### src/rtl/apb_master_ctrl_if.sv
// APB master controller bus bundle: local command/response handshake plus APB requester/completer signals.
// Latency: none, wiring only.
// Backpressure: cmd_ready gates command acceptance; the APB side stalls via ready.
`ifndef APB_ADDR_WIDTH
`define APB_ADDR_WIDTH 32
`endif
`ifndef APB_DATA_WIDTH
`define APB_DATA_WIDTH 32
`endif

interface apb_master_ctrl_if #(
    parameter int ADDR_WIDTH = `APB_ADDR_WIDTH,
    parameter int DATA_WIDTH = `APB_DATA_WIDTH
);
    // local command side
    logic                      cmd_valid;
    logic                      cmd_ready;
    logic                      cmd_write;
    logic [ADDR_WIDTH-1:0]     cmd_addr;
    logic [DATA_WIDTH-1:0]     cmd_wdata;
    logic [DATA_WIDTH/8-1:0]   cmd_strb;
    logic [2:0]                cmd_prot;

    // completion response
    logic                      rsp_valid;
    logic [DATA_WIDTH-1:0]     rsp_rdata;
    logic                      rsp_error;

    // APB requester outputs
    logic [ADDR_WIDTH-1:0]     addr;
    logic                      sel;
    logic                      enable;
    logic                      write;
    logic [DATA_WIDTH-1:0]     wdata;
    logic [DATA_WIDTH/8-1:0]   strb;
    logic [2:0]                prot;

    // APB completer inputs
    logic                      ready;
    logic [DATA_WIDTH-1:0]     rdata;
    logic                      slave_error;

    // controller view
    modport master (
        input  cmd_valid, cmd_write, cmd_addr, cmd_wdata, cmd_strb, cmd_prot,
        output cmd_ready,
        output rsp_valid, rsp_rdata, rsp_error,
        output addr, sel, enable, write, wdata, strb, prot,
        input  ready, rdata, slave_error
    );

    // command source / APB completer view
    modport slave (
        output cmd_valid, cmd_write, cmd_addr, cmd_wdata, cmd_strb, cmd_prot,
        input  cmd_ready,
        input  rsp_valid, rsp_rdata, rsp_error,
        input  addr, sel, enable, write, wdata, strb, prot,
        output ready, rdata, slave_error
    );
endinterface

### src/rtl/apb_master_ctrl.sv
// APB master controller: turns one local command into an APB SETUP/ACCESS transfer and a one-cycle response.
// Latency: accept at T, SETUP T+1, ACCESS T+2, response one cycle after ready (T+3 with zero waits).
// Backpressure: cmd_ready high only in IDLE; APB ready=0 holds ACCESS (optional timeout: APB_MASTER_TIMEOUT_EN).
`ifndef APB_ADDR_WIDTH
`define APB_ADDR_WIDTH 32
`endif
`ifndef APB_DATA_WIDTH
`define APB_DATA_WIDTH 32
`endif

module apb_master_ctrl #(
    parameter int ADDR_WIDTH     = `APB_ADDR_WIDTH,
    parameter int DATA_WIDTH     = `APB_DATA_WIDTH,
    parameter int TIMEOUT_CYCLES = 16
) (
    input  logic                clk,
    input  logic                rst,
    apb_master_ctrl_if.master   bus
);
    localparam int STRB_WIDTH = DATA_WIDTH / 8;

    typedef enum logic [1:0] {
        ST_IDLE   = 2'd0,
        ST_SETUP  = 2'd1,
        ST_ACCESS = 2'd2
    } state_t;

    state_t                  r_state;
    state_t                  w_state_nxt;

    logic [ADDR_WIDTH-1:0]   r_addr;
    logic                    r_write;
    logic [DATA_WIDTH-1:0]   r_wdata;
    logic [STRB_WIDTH-1:0]   r_strb;
    logic [2:0]              r_prot;
    logic                    r_sel;
    logic                    r_enable;
    logic                    r_rsp_valid;
    logic [DATA_WIDTH-1:0]   r_rsp_rdata;
    logic                    r_rsp_error;

    logic                    w_load_cmd;
    logic                    w_sel_nxt;
    logic                    w_enable_nxt;
    logic                    w_rsp_valid_nxt;
    logic [DATA_WIDTH-1:0]   w_rsp_rdata_nxt;
    logic                    w_rsp_error_nxt;
    logic                    w_timeout;

`ifdef APB_MASTER_TIMEOUT_EN
    localparam int CNT_W = $clog2(TIMEOUT_CYCLES + 1);

    logic [CNT_W-1:0]        r_wait_cnt;

    // Wait-state counter: held at zero outside ACCESS so it is clear on entry,
    // then counts every ACCESS cycle the completer leaves ready low.
    always_ff @(posedge clk) begin
        if (rst) begin
            r_wait_cnt <= '0;
        end else if (r_state != ST_ACCESS) begin
            r_wait_cnt <= '0;
        end else if (!bus.ready) begin
            r_wait_cnt <= r_wait_cnt + 1'b1;
        end
    end

    // This wait cycle brings the count to the limit; ready=1 in it still completes normally.
    assign w_timeout = (r_state == ST_ACCESS) && !bus.ready &&
                       (r_wait_cnt == CNT_W'(TIMEOUT_CYCLES - 1));
`else
    logic                    w_unused_timeout;

    // Without the timeout, ACCESS waits for ready indefinitely.
    assign w_timeout        = 1'b0;
    assign w_unused_timeout = (TIMEOUT_CYCLES > 0);
`endif

    // State register.
    always_ff @(posedge clk) begin
        if (rst) begin
            r_state <= ST_IDLE;
        end else begin
            r_state <= w_state_nxt;
        end
    end

    // Next state and next values of the registered control/response outputs.
    always_comb begin
        w_state_nxt     = r_state;
        w_load_cmd      = 1'b0;
        w_sel_nxt       = r_sel;
        w_enable_nxt    = r_enable;
        w_rsp_valid_nxt = 1'b0;
        w_rsp_rdata_nxt = r_rsp_rdata;
        w_rsp_error_nxt = r_rsp_error;
        case (r_state)
            ST_IDLE: begin
                // cmd_ready is high in IDLE, so cmd_valid alone means acceptance.
                if (bus.cmd_valid) begin
                    w_load_cmd   = 1'b1;
                    w_state_nxt  = ST_SETUP;
                    w_sel_nxt    = 1'b1;
                    w_enable_nxt = 1'b0;
                end
            end
            ST_SETUP: begin
                // SETUP lasts exactly one cycle; ready here is ignored.
                w_state_nxt  = ST_ACCESS;
                w_sel_nxt    = 1'b1;
                w_enable_nxt = 1'b1;
            end
            ST_ACCESS: begin
                if (bus.ready) begin
                    w_state_nxt     = ST_IDLE;
                    w_sel_nxt       = 1'b0;
                    w_enable_nxt    = 1'b0;
                    w_rsp_valid_nxt = 1'b1;
                    w_rsp_error_nxt = bus.slave_error;
                    w_rsp_rdata_nxt = r_write ? '0 : bus.rdata;
                end else if (w_timeout) begin
                    w_state_nxt     = ST_IDLE;
                    w_sel_nxt       = 1'b0;
                    w_enable_nxt    = 1'b0;
                    w_rsp_valid_nxt = 1'b1;
                    w_rsp_error_nxt = 1'b1;
                    w_rsp_rdata_nxt = '0;
                end
            end
            default: begin
                w_state_nxt  = ST_IDLE;
                w_sel_nxt    = 1'b0;
                w_enable_nxt = 1'b0;
            end
        endcase
    end

    // Control strobes and response registers.
    always_ff @(posedge clk) begin
        if (rst) begin
            r_sel       <= 1'b0;
            r_enable    <= 1'b0;
            r_rsp_valid <= 1'b0;
            r_rsp_rdata <= '0;
            r_rsp_error <= 1'b0;
        end else begin
            r_sel       <= w_sel_nxt;
            r_enable    <= w_enable_nxt;
            r_rsp_valid <= w_rsp_valid_nxt;
            r_rsp_rdata <= w_rsp_rdata_nxt;
            r_rsp_error <= w_rsp_error_nxt;
        end
    end

    // Transfer fields: captured only on acceptance so they stay stable through ACCESS.
    always_ff @(posedge clk) begin
        if (rst) begin
            r_addr  <= '0;
            r_write <= 1'b0;
            r_wdata <= '0;
            r_strb  <= '0;
            r_prot  <= '0;
        end else if (w_load_cmd) begin
            r_addr  <= bus.cmd_addr;
            r_write <= bus.cmd_write;
            r_wdata <= bus.cmd_wdata;
            r_strb  <= bus.cmd_write ? bus.cmd_strb : '0;
            r_prot  <= bus.cmd_prot;
        end
    end

    assign bus.cmd_ready = (r_state == ST_IDLE);
    assign bus.addr      = r_addr;
    assign bus.sel       = r_sel;
    assign bus.enable    = r_enable;
    assign bus.write     = r_write;
    assign bus.wdata     = r_wdata;
    assign bus.strb      = r_strb;
    assign bus.prot      = r_prot;
    assign bus.rsp_valid = r_rsp_valid;
    assign bus.rsp_rdata = r_rsp_rdata;
    assign bus.rsp_error = r_rsp_error;

endmodule

### src/flat_wrapper.sv
// flat-port wrapper written by rule: the top's interface ports become plain ports
module apb_master_ctrl_flat 
#(
    parameter int ADDR_WIDTH     = `APB_ADDR_WIDTH,
    parameter int DATA_WIDTH     = `APB_DATA_WIDTH,
    parameter int TIMEOUT_CYCLES = 16
)
  (clk, rst, bus_cmd_valid, bus_cmd_write, bus_cmd_addr, bus_cmd_wdata, bus_cmd_strb, bus_cmd_prot, bus_cmd_ready, bus_rsp_valid, bus_rsp_rdata, bus_rsp_error, bus_addr, bus_sel, bus_enable, bus_write, bus_wdata, bus_strb, bus_prot, bus_ready, bus_rdata, bus_slave_error);
  apb_master_ctrl_if #(.ADDR_WIDTH(ADDR_WIDTH), .DATA_WIDTH(DATA_WIDTH)) bus_i ();
  input  logic clk;
  input  logic rst;
  input wire logic [$bits(bus_i.cmd_valid)-1:0] bus_cmd_valid;
  input wire logic [$bits(bus_i.cmd_write)-1:0] bus_cmd_write;
  input wire logic [$bits(bus_i.cmd_addr)-1:0] bus_cmd_addr;
  input wire logic [$bits(bus_i.cmd_wdata)-1:0] bus_cmd_wdata;
  input wire logic [$bits(bus_i.cmd_strb)-1:0] bus_cmd_strb;
  input wire logic [$bits(bus_i.cmd_prot)-1:0] bus_cmd_prot;
  output wire logic [$bits(bus_i.cmd_ready)-1:0] bus_cmd_ready;
  output wire logic [$bits(bus_i.rsp_valid)-1:0] bus_rsp_valid;
  output wire logic [$bits(bus_i.rsp_rdata)-1:0] bus_rsp_rdata;
  output wire logic [$bits(bus_i.rsp_error)-1:0] bus_rsp_error;
  output wire logic [$bits(bus_i.addr)-1:0] bus_addr;
  output wire logic [$bits(bus_i.sel)-1:0] bus_sel;
  output wire logic [$bits(bus_i.enable)-1:0] bus_enable;
  output wire logic [$bits(bus_i.write)-1:0] bus_write;
  output wire logic [$bits(bus_i.wdata)-1:0] bus_wdata;
  output wire logic [$bits(bus_i.strb)-1:0] bus_strb;
  output wire logic [$bits(bus_i.prot)-1:0] bus_prot;
  input wire logic [$bits(bus_i.ready)-1:0] bus_ready;
  input wire logic [$bits(bus_i.rdata)-1:0] bus_rdata;
  input wire logic [$bits(bus_i.slave_error)-1:0] bus_slave_error;
  assign bus_i.cmd_valid = bus_cmd_valid;
  assign bus_i.cmd_write = bus_cmd_write;
  assign bus_i.cmd_addr = bus_cmd_addr;
  assign bus_i.cmd_wdata = bus_cmd_wdata;
  assign bus_i.cmd_strb = bus_cmd_strb;
  assign bus_i.cmd_prot = bus_cmd_prot;
  assign bus_cmd_ready = bus_i.cmd_ready;
  assign bus_rsp_valid = bus_i.rsp_valid;
  assign bus_rsp_rdata = bus_i.rsp_rdata;
  assign bus_rsp_error = bus_i.rsp_error;
  assign bus_addr = bus_i.addr;
  assign bus_sel = bus_i.sel;
  assign bus_enable = bus_i.enable;
  assign bus_write = bus_i.write;
  assign bus_wdata = bus_i.wdata;
  assign bus_strb = bus_i.strb;
  assign bus_prot = bus_i.prot;
  assign bus_i.ready = bus_ready;
  assign bus_i.rdata = bus_rdata;
  assign bus_i.slave_error = bus_slave_error;
  apb_master_ctrl #(.ADDR_WIDTH(ADDR_WIDTH), .DATA_WIDTH(DATA_WIDTH), .TIMEOUT_CYCLES(TIMEOUT_CYCLES)) u_core (.clk(clk), .rst(rst), .bus(bus_i));
endmodule
### config.mk
export PLATFORM = asap7
export DESIGN_NAME = apb_master_ctrl_flat
export DESIGN_NICKNAME = d
export VERILOG_FILES = /design/src/rtl/apb_master_ctrl_if.sv /design/src/rtl/apb_master_ctrl.sv /design/src/flat_wrapper.sv
export SDC_FILE = /design/constraint.sdc
export NUM_CORES = 1
export LEC_CHECK = 0
export BUFFER_PORTS_ARGS = -buffer_cell BUFx2_ASAP7_75t_R
export CORE_MARGIN = 3
export CORE_UTILIZATION = 30
export CORNER = BC
export CTS_CLUSTER_DIAMETER = 30
export DETAILED_ROUTE_END_ITERATION = 10
export SYNTH_ARGS = -nofsm -noshare
export SYNTH_HDL_FRONTEND = slang
export SYNTH_SLANG_ARGS = --single-unit
export TNS_END_PERCENT = 50
### constraint.sdc
# times in ps, capacitances in fF
create_clock -name clk -period 180 [get_ports clk]
set_input_delay 9 -clock clk [delete_from_list [all_inputs] [get_ports clk]]
set_output_delay 9 -clock clk [all_outputs]
set_load 1 [all_outputs]
# Yosys cells after proc, flatten, opt, wreduce, memory -nomap -nowiden
# Cells that the tools add are included.
# totals
word_cells,35
reg_bits,110
input_bits,109
# classes
eq_ne,4
n_mux,15
n_bitwise,1
n_reduce_logical,4
# op_table
op,n
32-bit two-way mux,2
1-bit two-way mux,7
1-bit one-hot mux with 3 select lines,2
2-bit one-hot mux with 3 select lines,1
2-bit two-way mux,2
4-bit two-way mux,1
"2-bit != test, second input constant",2
2-bit AND reduction,2
"2-bit by 1-bit == test with 1-bit output, second input constant",1
"2-bit == test, second input constant",1
2-bit zero test,1
2-bit OR reduction,1
1-bit inverter,1

# Longest topological paths before layout
# Gate-level depths: netlist of the first run.
# logic_depth
depth_word,3
mapped_depth,6
depth_no_buf,3

# Worst setup path after synthesis of the first run
# Ideal clock, no wire load.
# synth_timing
path_type,flip-flop to flip-flop
startpoint,register u_core.r_state[0]
endpoint,register u_core.r_strb[2] (netlist: u_core.bus.strb[2])
period_less_slack_ps,153.1
t_required_ps,164.9
stages_incl_launch_ff,6
arrival_time_ps,138.0
n_path_buf,2
setup_slack_ps,26.9
cell_sequence,DFFHQNx1 > AND3x1 > BUFx6f > BUFx6f > AND3x1 > OA21x2
# synth_via
elab_chain_len,2
# synth_lines
item,line,rtl
"start, declared",apb_master_ctrl.sv:28,state_t r_state;
"start signal, assigned",apb_master_ctrl.sv:83,r_state <= w_state_nxt;
2-bit zero test,apb_master_ctrl.sv:96,case (r_state)
1-bit two-way mux,apb_master_ctrl.sv:96,
"end signal, assigned",apb_master_ctrl.sv:166,r_strb <= bus.cmd_write ? bus.cmd_strb : '0;
"end, declared",apb_master_ctrl.sv:34,logic [STRB_WIDTH-1:0] r_strb;
# Every way passes these cells.
# A chain may end at the register's enable or synchronous reset.

==> results.json, run 1 <==
{
  "globalRouteOverflowTotal": 0,
  "place_hpwl_um": 1623,
  "place.gp.congestion": 0.5205,
  "fin_crit_sh_pct": 96.10,
  "critPathMaxFanout": 32,
  "path_common_cell": "BUFx6f",
  "slowest_delay_ps": 44,
  "grt_pass1_vias": 5552,
  "period_needed_ps": 173.0,
  "path_buf_inv": 3,
  "crit_path_top_delay_cell": "DFFHQNx1",
  "fin_cells": 992,
  "track_usage_pct": 5.800,
  "io_buffers": 217,
  "rows": 54,
  "yosysMostFrequentCell": "DFFHQNx1",
  "setup_viol": 0,
  "drive_gt1_share_pct": 63.35,
  "cp-end-kind": "flip-flop",
  "ys_seq_area_share_pct": 47.82,
  "syn_area_sq_um": 66.47,
  "first_pass_iters": 4,
  "rsz0062_at_grt": "no",
  "yosysTopAreaCellShare_pct": 47.82,
  "start_util_pct": 30.70,
  "hold_violations": 0,
  "routedWlPerCell_um": 2.190,
  "drt-vias-per-instance": 5.918,
  "drt_iter0_drc": 131,
  "cts_root_buffer": "BUFx4",
  "tns_ps": 0,
  "io_pins": 218,
  "synth_ff_type": "DFFHQNx1",
  "postSynthCellCount": 523,
  "drv_cap": 0,
  "path_cells": "BUFx3 -> AND3x1 -> BUFx6f -> BUFx6f -> OA211x2",
  "num_vias": 5871,
  "p_leak_nw": 62.95,
  "synth_top_area_cell": "DFFHQNx1",
  "ys_types": 24,
  "synth-async-reset-ratio_pct": 0,
  "worstPathRequired_ps": 222,
  "syn2layout_area_growth_pct": 47.31,
  "clkTransAtPathRegs_ps": 24,
  "drc_errors": 0,
  "crit_path_start_kind": "flip-flop",
  "core_area_sq_um": 216.5,
  "cts_max_path_buffers": 2,
  "n_antenna_cell": 0,
  "peakVddDrop_v": 0.004835,
  "cts_buffers": 9,
  "grt_max_degree": 41,
  "fmax_mhz": 5781,
  "synth.area.top_cells": "DFFHQNx1 (48%), OA211x2 (12%), OR2x2 (8.9%)",
  "yosys_warnings": 1,
  "cts_tree": "built",
  "hold_path.class": "input pin to flip-flop",
  "synth_common_cells": "DFFHQNx1 (109), INVx1 (108), OA211x2 (68), OR2x2 (68), NOR2x1 (33)",
  "final_antenna_net_count": 0,
  "die_x_um": 20.89,
  "insertion_delay_ps": 49,
  "outcome": "finished, final reports clean",
  "synth_nets": 632,
  "cts.sinks": 109,
  "arrival_ps": 215,
  "die_area_sq_um": 436.2,
  "powerDensity_nw_per_um2": 21840,
  "cts_max_level": 3,
  "grt_pass1_wl_um": 3121,
  "path_class": "flip-flop to flip-flop",
  "placedCellCount": 825,
  "worstMarginPinSlew_ps": 99.21,
  "nNetsFinal": 989,
  "critPathTopFamily": "buffers and inverters",
  "drt_wl_total_um": 2172,
  "drv_slew": 0,
  "slew_headroom_pct": 69.00,
  "fin_worst_skew_ps": 2.475,
  "die_h_um": 20.89,
  "syn_avg_cell_area_sq_um": 0.1271,
  "ys_ff_latch": 109
}
[where the power goes]
group	switching, mW	internal, mW	leakage [nW]	total (mW)
clock network	0.303	0.357	2.14	0.659
registers	0.0205	0.987	17.7	1.01
logic	0.199	0.273	43.1	0.472
total	0.522	1.62	63.0	2.14
[registers in the layout, summed over array words and instances (netlist names)]
| register | cells |
|---|---|
| u_core.bus.addr | 32 |
| u_core.bus.strb | 4 |
| u_core.bus.rsp_valid | 1 |
| u_core.bus.write | 1 |
| u_core.bus.enable | 1 |
| u_core.r_state | 1 |
| u_core.bus.rsp_error | 1 |
| u_core.bus.prot | 3 |
| u_core.bus.wdata | 32 |
| u_core.bus.sel | 1 |
| u_core.bus.rsp_rdata | 32 |
[layout make-up]
class	count	area (sq um)
Tap cell	108	3.149
Multi-Input combinational cell	261	26.21
Fill cell	1091	118.6
Timing Repair Buffer	389	29.48
Clock buffer	15	2.406
Sequential cell	109	31.80
Inverter	110	4.870
[layout by cell type (no fill, tap or decap), drive strengths merged]
| cell | synthesis | final |
|---|---|---|
| BUF | 43 | 404 |
| INV | 110 | 110 |
| DFFHQN | 109 | 109 |
| OR2 | 68 | 68 |
| OA211 | 68 | 68 |
| NOR2 | 33 | 33 |
| AO21 | 33 | 33 |
| AND5 | 32 | 32 |
| AND3 | 7 | 7 |
| AND2 | 7 | 7 |
| OA21 | 5 | 5 |
| NAND2 | 2 | 2 |
| OR3 | 2 | 2 |
| NAND3 | 1 | 1 |
| AOI21 | 1 | 1 |
| OAI21 | 1 | 1 |
| AND4 | 1 | 1 |
[worst min-delay path, stage by stage]
cell and delay [ps]:
BUFx2 10, BUFx2 12, OR2x2 15, OA211x2 23
[cell families (layout without fill, tap and decap cells)]
| group | Yosys count | count (layout) | synth area share (%) |
|---|---|---|---|
| buffers and inverters | 153 | 514 | 12.74 |
| AND/OR/NAND/NOR | 153 | 153 | 21.96 |
| flip-flops | 109 | 109 | 47.82 |
| AO/OA/AOI/OAI | 108 | 108 | 17.48 |
[per-layer routing]
layer / wire (um) / global-route usage (%)
M3: 865 / 9.968
M2: 737 / 10.58
M4: 353 / 4.885
M7: 0 / 0
M5: 215 / 3.496
M6: 0 / 0
[timing repair]
| action | CTS | global route |
|---|---|---|
| hold buffers | 150 | 1 |
| setup buffers | 1 | 0 |
| gates resized for setup | 0 | 3 |
| endpoints found under the hold margin | 107 | 1 |
| setup endpoints to repair | 1 | 4 |
[metrics by stage]
| step | hold slack (ps) | total power [mW] | setup slack [ps] | cell area [sq um] | utilization (%) |
|---|---|---|---|---|---|
| after floorplan | 14.92 | 1.291 | 26.93 | 66.47 | - |
| after global placement | 31.66 | 1.444 | 17.75 | 84.33 | 38.95 |
| after detailed placement | 32.06 | 1.444 | 15.37 | 84.33 | 38.95 |
| after CTS | 0.3808 | 2.153 | 1.582 | 97.76 | 45.15 |
| after global routing | 1.066 | 2.198 | 0.7845 | 97.92 | 45.23 |
| final | 4.916 | 2.139 | 7.017 | 97.92 | 45.23 |
[worst paths after layout]
kind / startpoint / depth (start not counted) / slack [ps] / to
max: u_core.bus.enable / 5 / 7 / u_core.bus.wdata[23]
min: bus_cmd_wdata[28] / 4 / 5 / u_core.bus.wdata[28]
max reg2reg: u_core.bus.enable / 5 / 7 / u_core.bus.wdata[23]
min reg2reg: u_core.bus.rsp_rdata[1] / 2 / 51 / u_core.bus.rsp_rdata[1]
No activity file was read; power rests on OpenSTA's default activity.
==> run 2, diff against run 1 <==
clock period = 170 ps   (was 180 ps; I/O delays follow)
==> results.json, run 2 (synthesis results as in run 1) <==
{
  "min_from": "bus_ready",
  "die_area_sq_um": 436.2,
  "power_switching_mw": 0.5871,
  "cts_tree": "built",
  "core_area_sq_um": 216.5,
  "first_pass_iters": 4,
  "tns_ps": 0,
  "grt_pass1_wl_um": 3180,
  "combPwrFrac_pct": 22.4,
  "powerDensity_nw_per_um2": 22700,
  "clkTransAtPathRegs_ps": 24,
  "final_util_pct": 45.17,
  "drv_slew": 0,
  "slowest_delay_ps": 58,
  "cts_buffers": 9,
  "globalRouteOverflowTotal": 0,
  "die_h_um": 20.89,
  "grt_max_degree": 35,
  "track_usage_pct": 5.907,
  "layout_commonest_cell": "BUFx2",
  "p_clk_share_pct": 29.6,
  "syn2layout_area_growth_pct": 47.12,
  "place_hpwl_um": 1628,
  "path_common_cell": "AND3x1",
  "path_buf_inv": 2,
  "peakVddDrop_v": 0.005527,
  "critPathTopFamily": "flip-flops",
  "drt_wl_total_um": 2228,
  "cts.sinks": 109,
  "hold_violations": 0,
  "mostFrequentLayoutCells": "BUFx2 (367), DFFHQNx1 (109), INVx1 (108)",
  "critPathMaxFanout": 25,
  "outcome": "finished, final reports clean",
  "cp-endpoint": "u_core.bus.strb[3]",
  "die_x_um": 20.89,
  "arrival_ps": 209,
  "io_buffers": 217,
  "ff2ff_setup_slack_ps": 7,
  "cp-end-kind": "flip-flop",
  "whs_ps": 3.555,
  "r2r-end": "u_core.bus.strb[3]",
  "worstPathRequired_ps": 216,
  "start_util_pct": 30.70,
  "rsz0062_at_grt": "no",
  "power.share.switching_pct": 26.45,
  "insertion_delay_ps": 50,
  "period_needed_ps": 163.3,
  "path_cells": "AND3x1 -> BUFx6f -> AND3x1 -> BUFx2 -> OA21x2",
  "routedWlPerCell_um": 2.248,
  "n_antenna_cell": 0,
  "post_dp_cell_area_sq_um": 84.21,
  "crit_start": "u_core.r_state[0]",
  "fin_worst_skew_ps": 2.784,
  "nNetsFinal": 987,
  "stdcell_area_sq_um": 97.79,
  "drc_errors": 0,
  "setup_viol": 0,
  "rr_worst_depth": 5,
  "r2r_start": "u_core.r_state[0]",
  "crit_path_start_kind": "flip-flop",
  "cts_max_path_buffers": 2,
  "cp.depth": 5,
  "crit_path_top_delay_cell": "DFFHQNx1",
  "p_seq_share_pct": 48.0,
  "final_antenna_net_count": 0,
  "worstMarginPinSlew_ps": 112.9,
  "drt_iter0_drc": 162,
  "num_vias": 5923,
  "io_pins": 218,
  "fmax_mhz": 6122,
  "grt_pass1_vias": 5570,
  "drv_cap": 0,
  "path_class": "flip-flop to flip-flop",
  "hold_path.class": "input pin to flip-flop",
  "place.gp.congestion": 0.5209,
  "cts_root_buffer": "BUFx4",
  "rows": 54,
  "drive_gt1_share_pct": 63.19,
  "drt-vias-per-instance": 5.977,
  "power.internal_mw": 1.633,
  "slew_headroom_pct": 64.73,
  "fin_crit_sh_pct": 96.09,
  "cts_max_level": 3,
  "p_leak_nw": 62.29
}
run 2: changes by cell type in the layout (fill, tap and decap cells not counted):
cell / change
BUFx2: -1
INVx3: -1
BUFx24: -1
DFFHQNx2: -1
INVx2: +1
BUFx6f: -3
DFFHQNx1: +1
INVx6: +1
BUFx3: +1
CKINVDCx5p33: +2
run 2: how the worst min path moves through the flow:
stage	cells after the start	slack [ps]	end
3_5_place_dp	3	31	u_core.bus.sel
5_1_grt	4	0.07	u_core.bus.addr[19]
6_report	5	4	u_core.bus.enable
3_3_place_gp	3	31	u_core.bus.sel
4_1_cts	5	0.6	u_core.bus.enable
2_1_floorplan	2	14	u_core.bus.sel
run 2: area by class of cell:
type / instances / area [sq um]
clock buffer: 13 / 1.852
clock inverter: 3 / 0.7582
fill: 1119 / 118.7
inverter: 110 / 4.855
multi-input combinational: 261 / 26.21
sequential: 109 / 31.78
tap: 108 / 3.149
timing repair buffer: 387 / 29.17
run 2: per-stage QoR:
stage	setup slack (ps)	total power, mW	cells
floorplan	16.93	1.366	523
finish	6.655	2.220	991
global route	0.6073	2.286	991
global placement	10.73	1.527	825
CTS	1.422	2.238	991
detailed placement	10.05	1.527	825
run 2: tightest hold or removal path, stage by stage:
cell	delay, ps
BUFx2	11
BUFx2	13
BUFx2	14
OR3x1	13
AOI21x1	7
run 2: power groups by stage:
stage	Clock [mW]	Sequential, mW	Combinational (mW)
global placement	0	1.10	0.423
detailed placement	0	1.10	0.423
finish	0.657	1.07	0.497
global route	0.693	1.07	0.523
CTS	0.670	1.07	0.503
floorplan	0	1.10	0.264
run 2: timing repair:
item                                    in CTS  in global routing
setup buffers                                1                  0
hold buffers                               149                  1
resized for setup                            0                  1
cloned                                       0                  0
endpoints found under the hold margin      107                  1
endpoints found under the setup margin       1                  2
run 2: layer usage:
layer  track usage, %  vias up  wire length (um)
M1                  -     2412                 -
M2              11.03     2996               756
M3              9.975      391               885
M4              5.001      122               370
M5              3.478        2               215
M6                  0        0                 0
M7                  0        -                 0
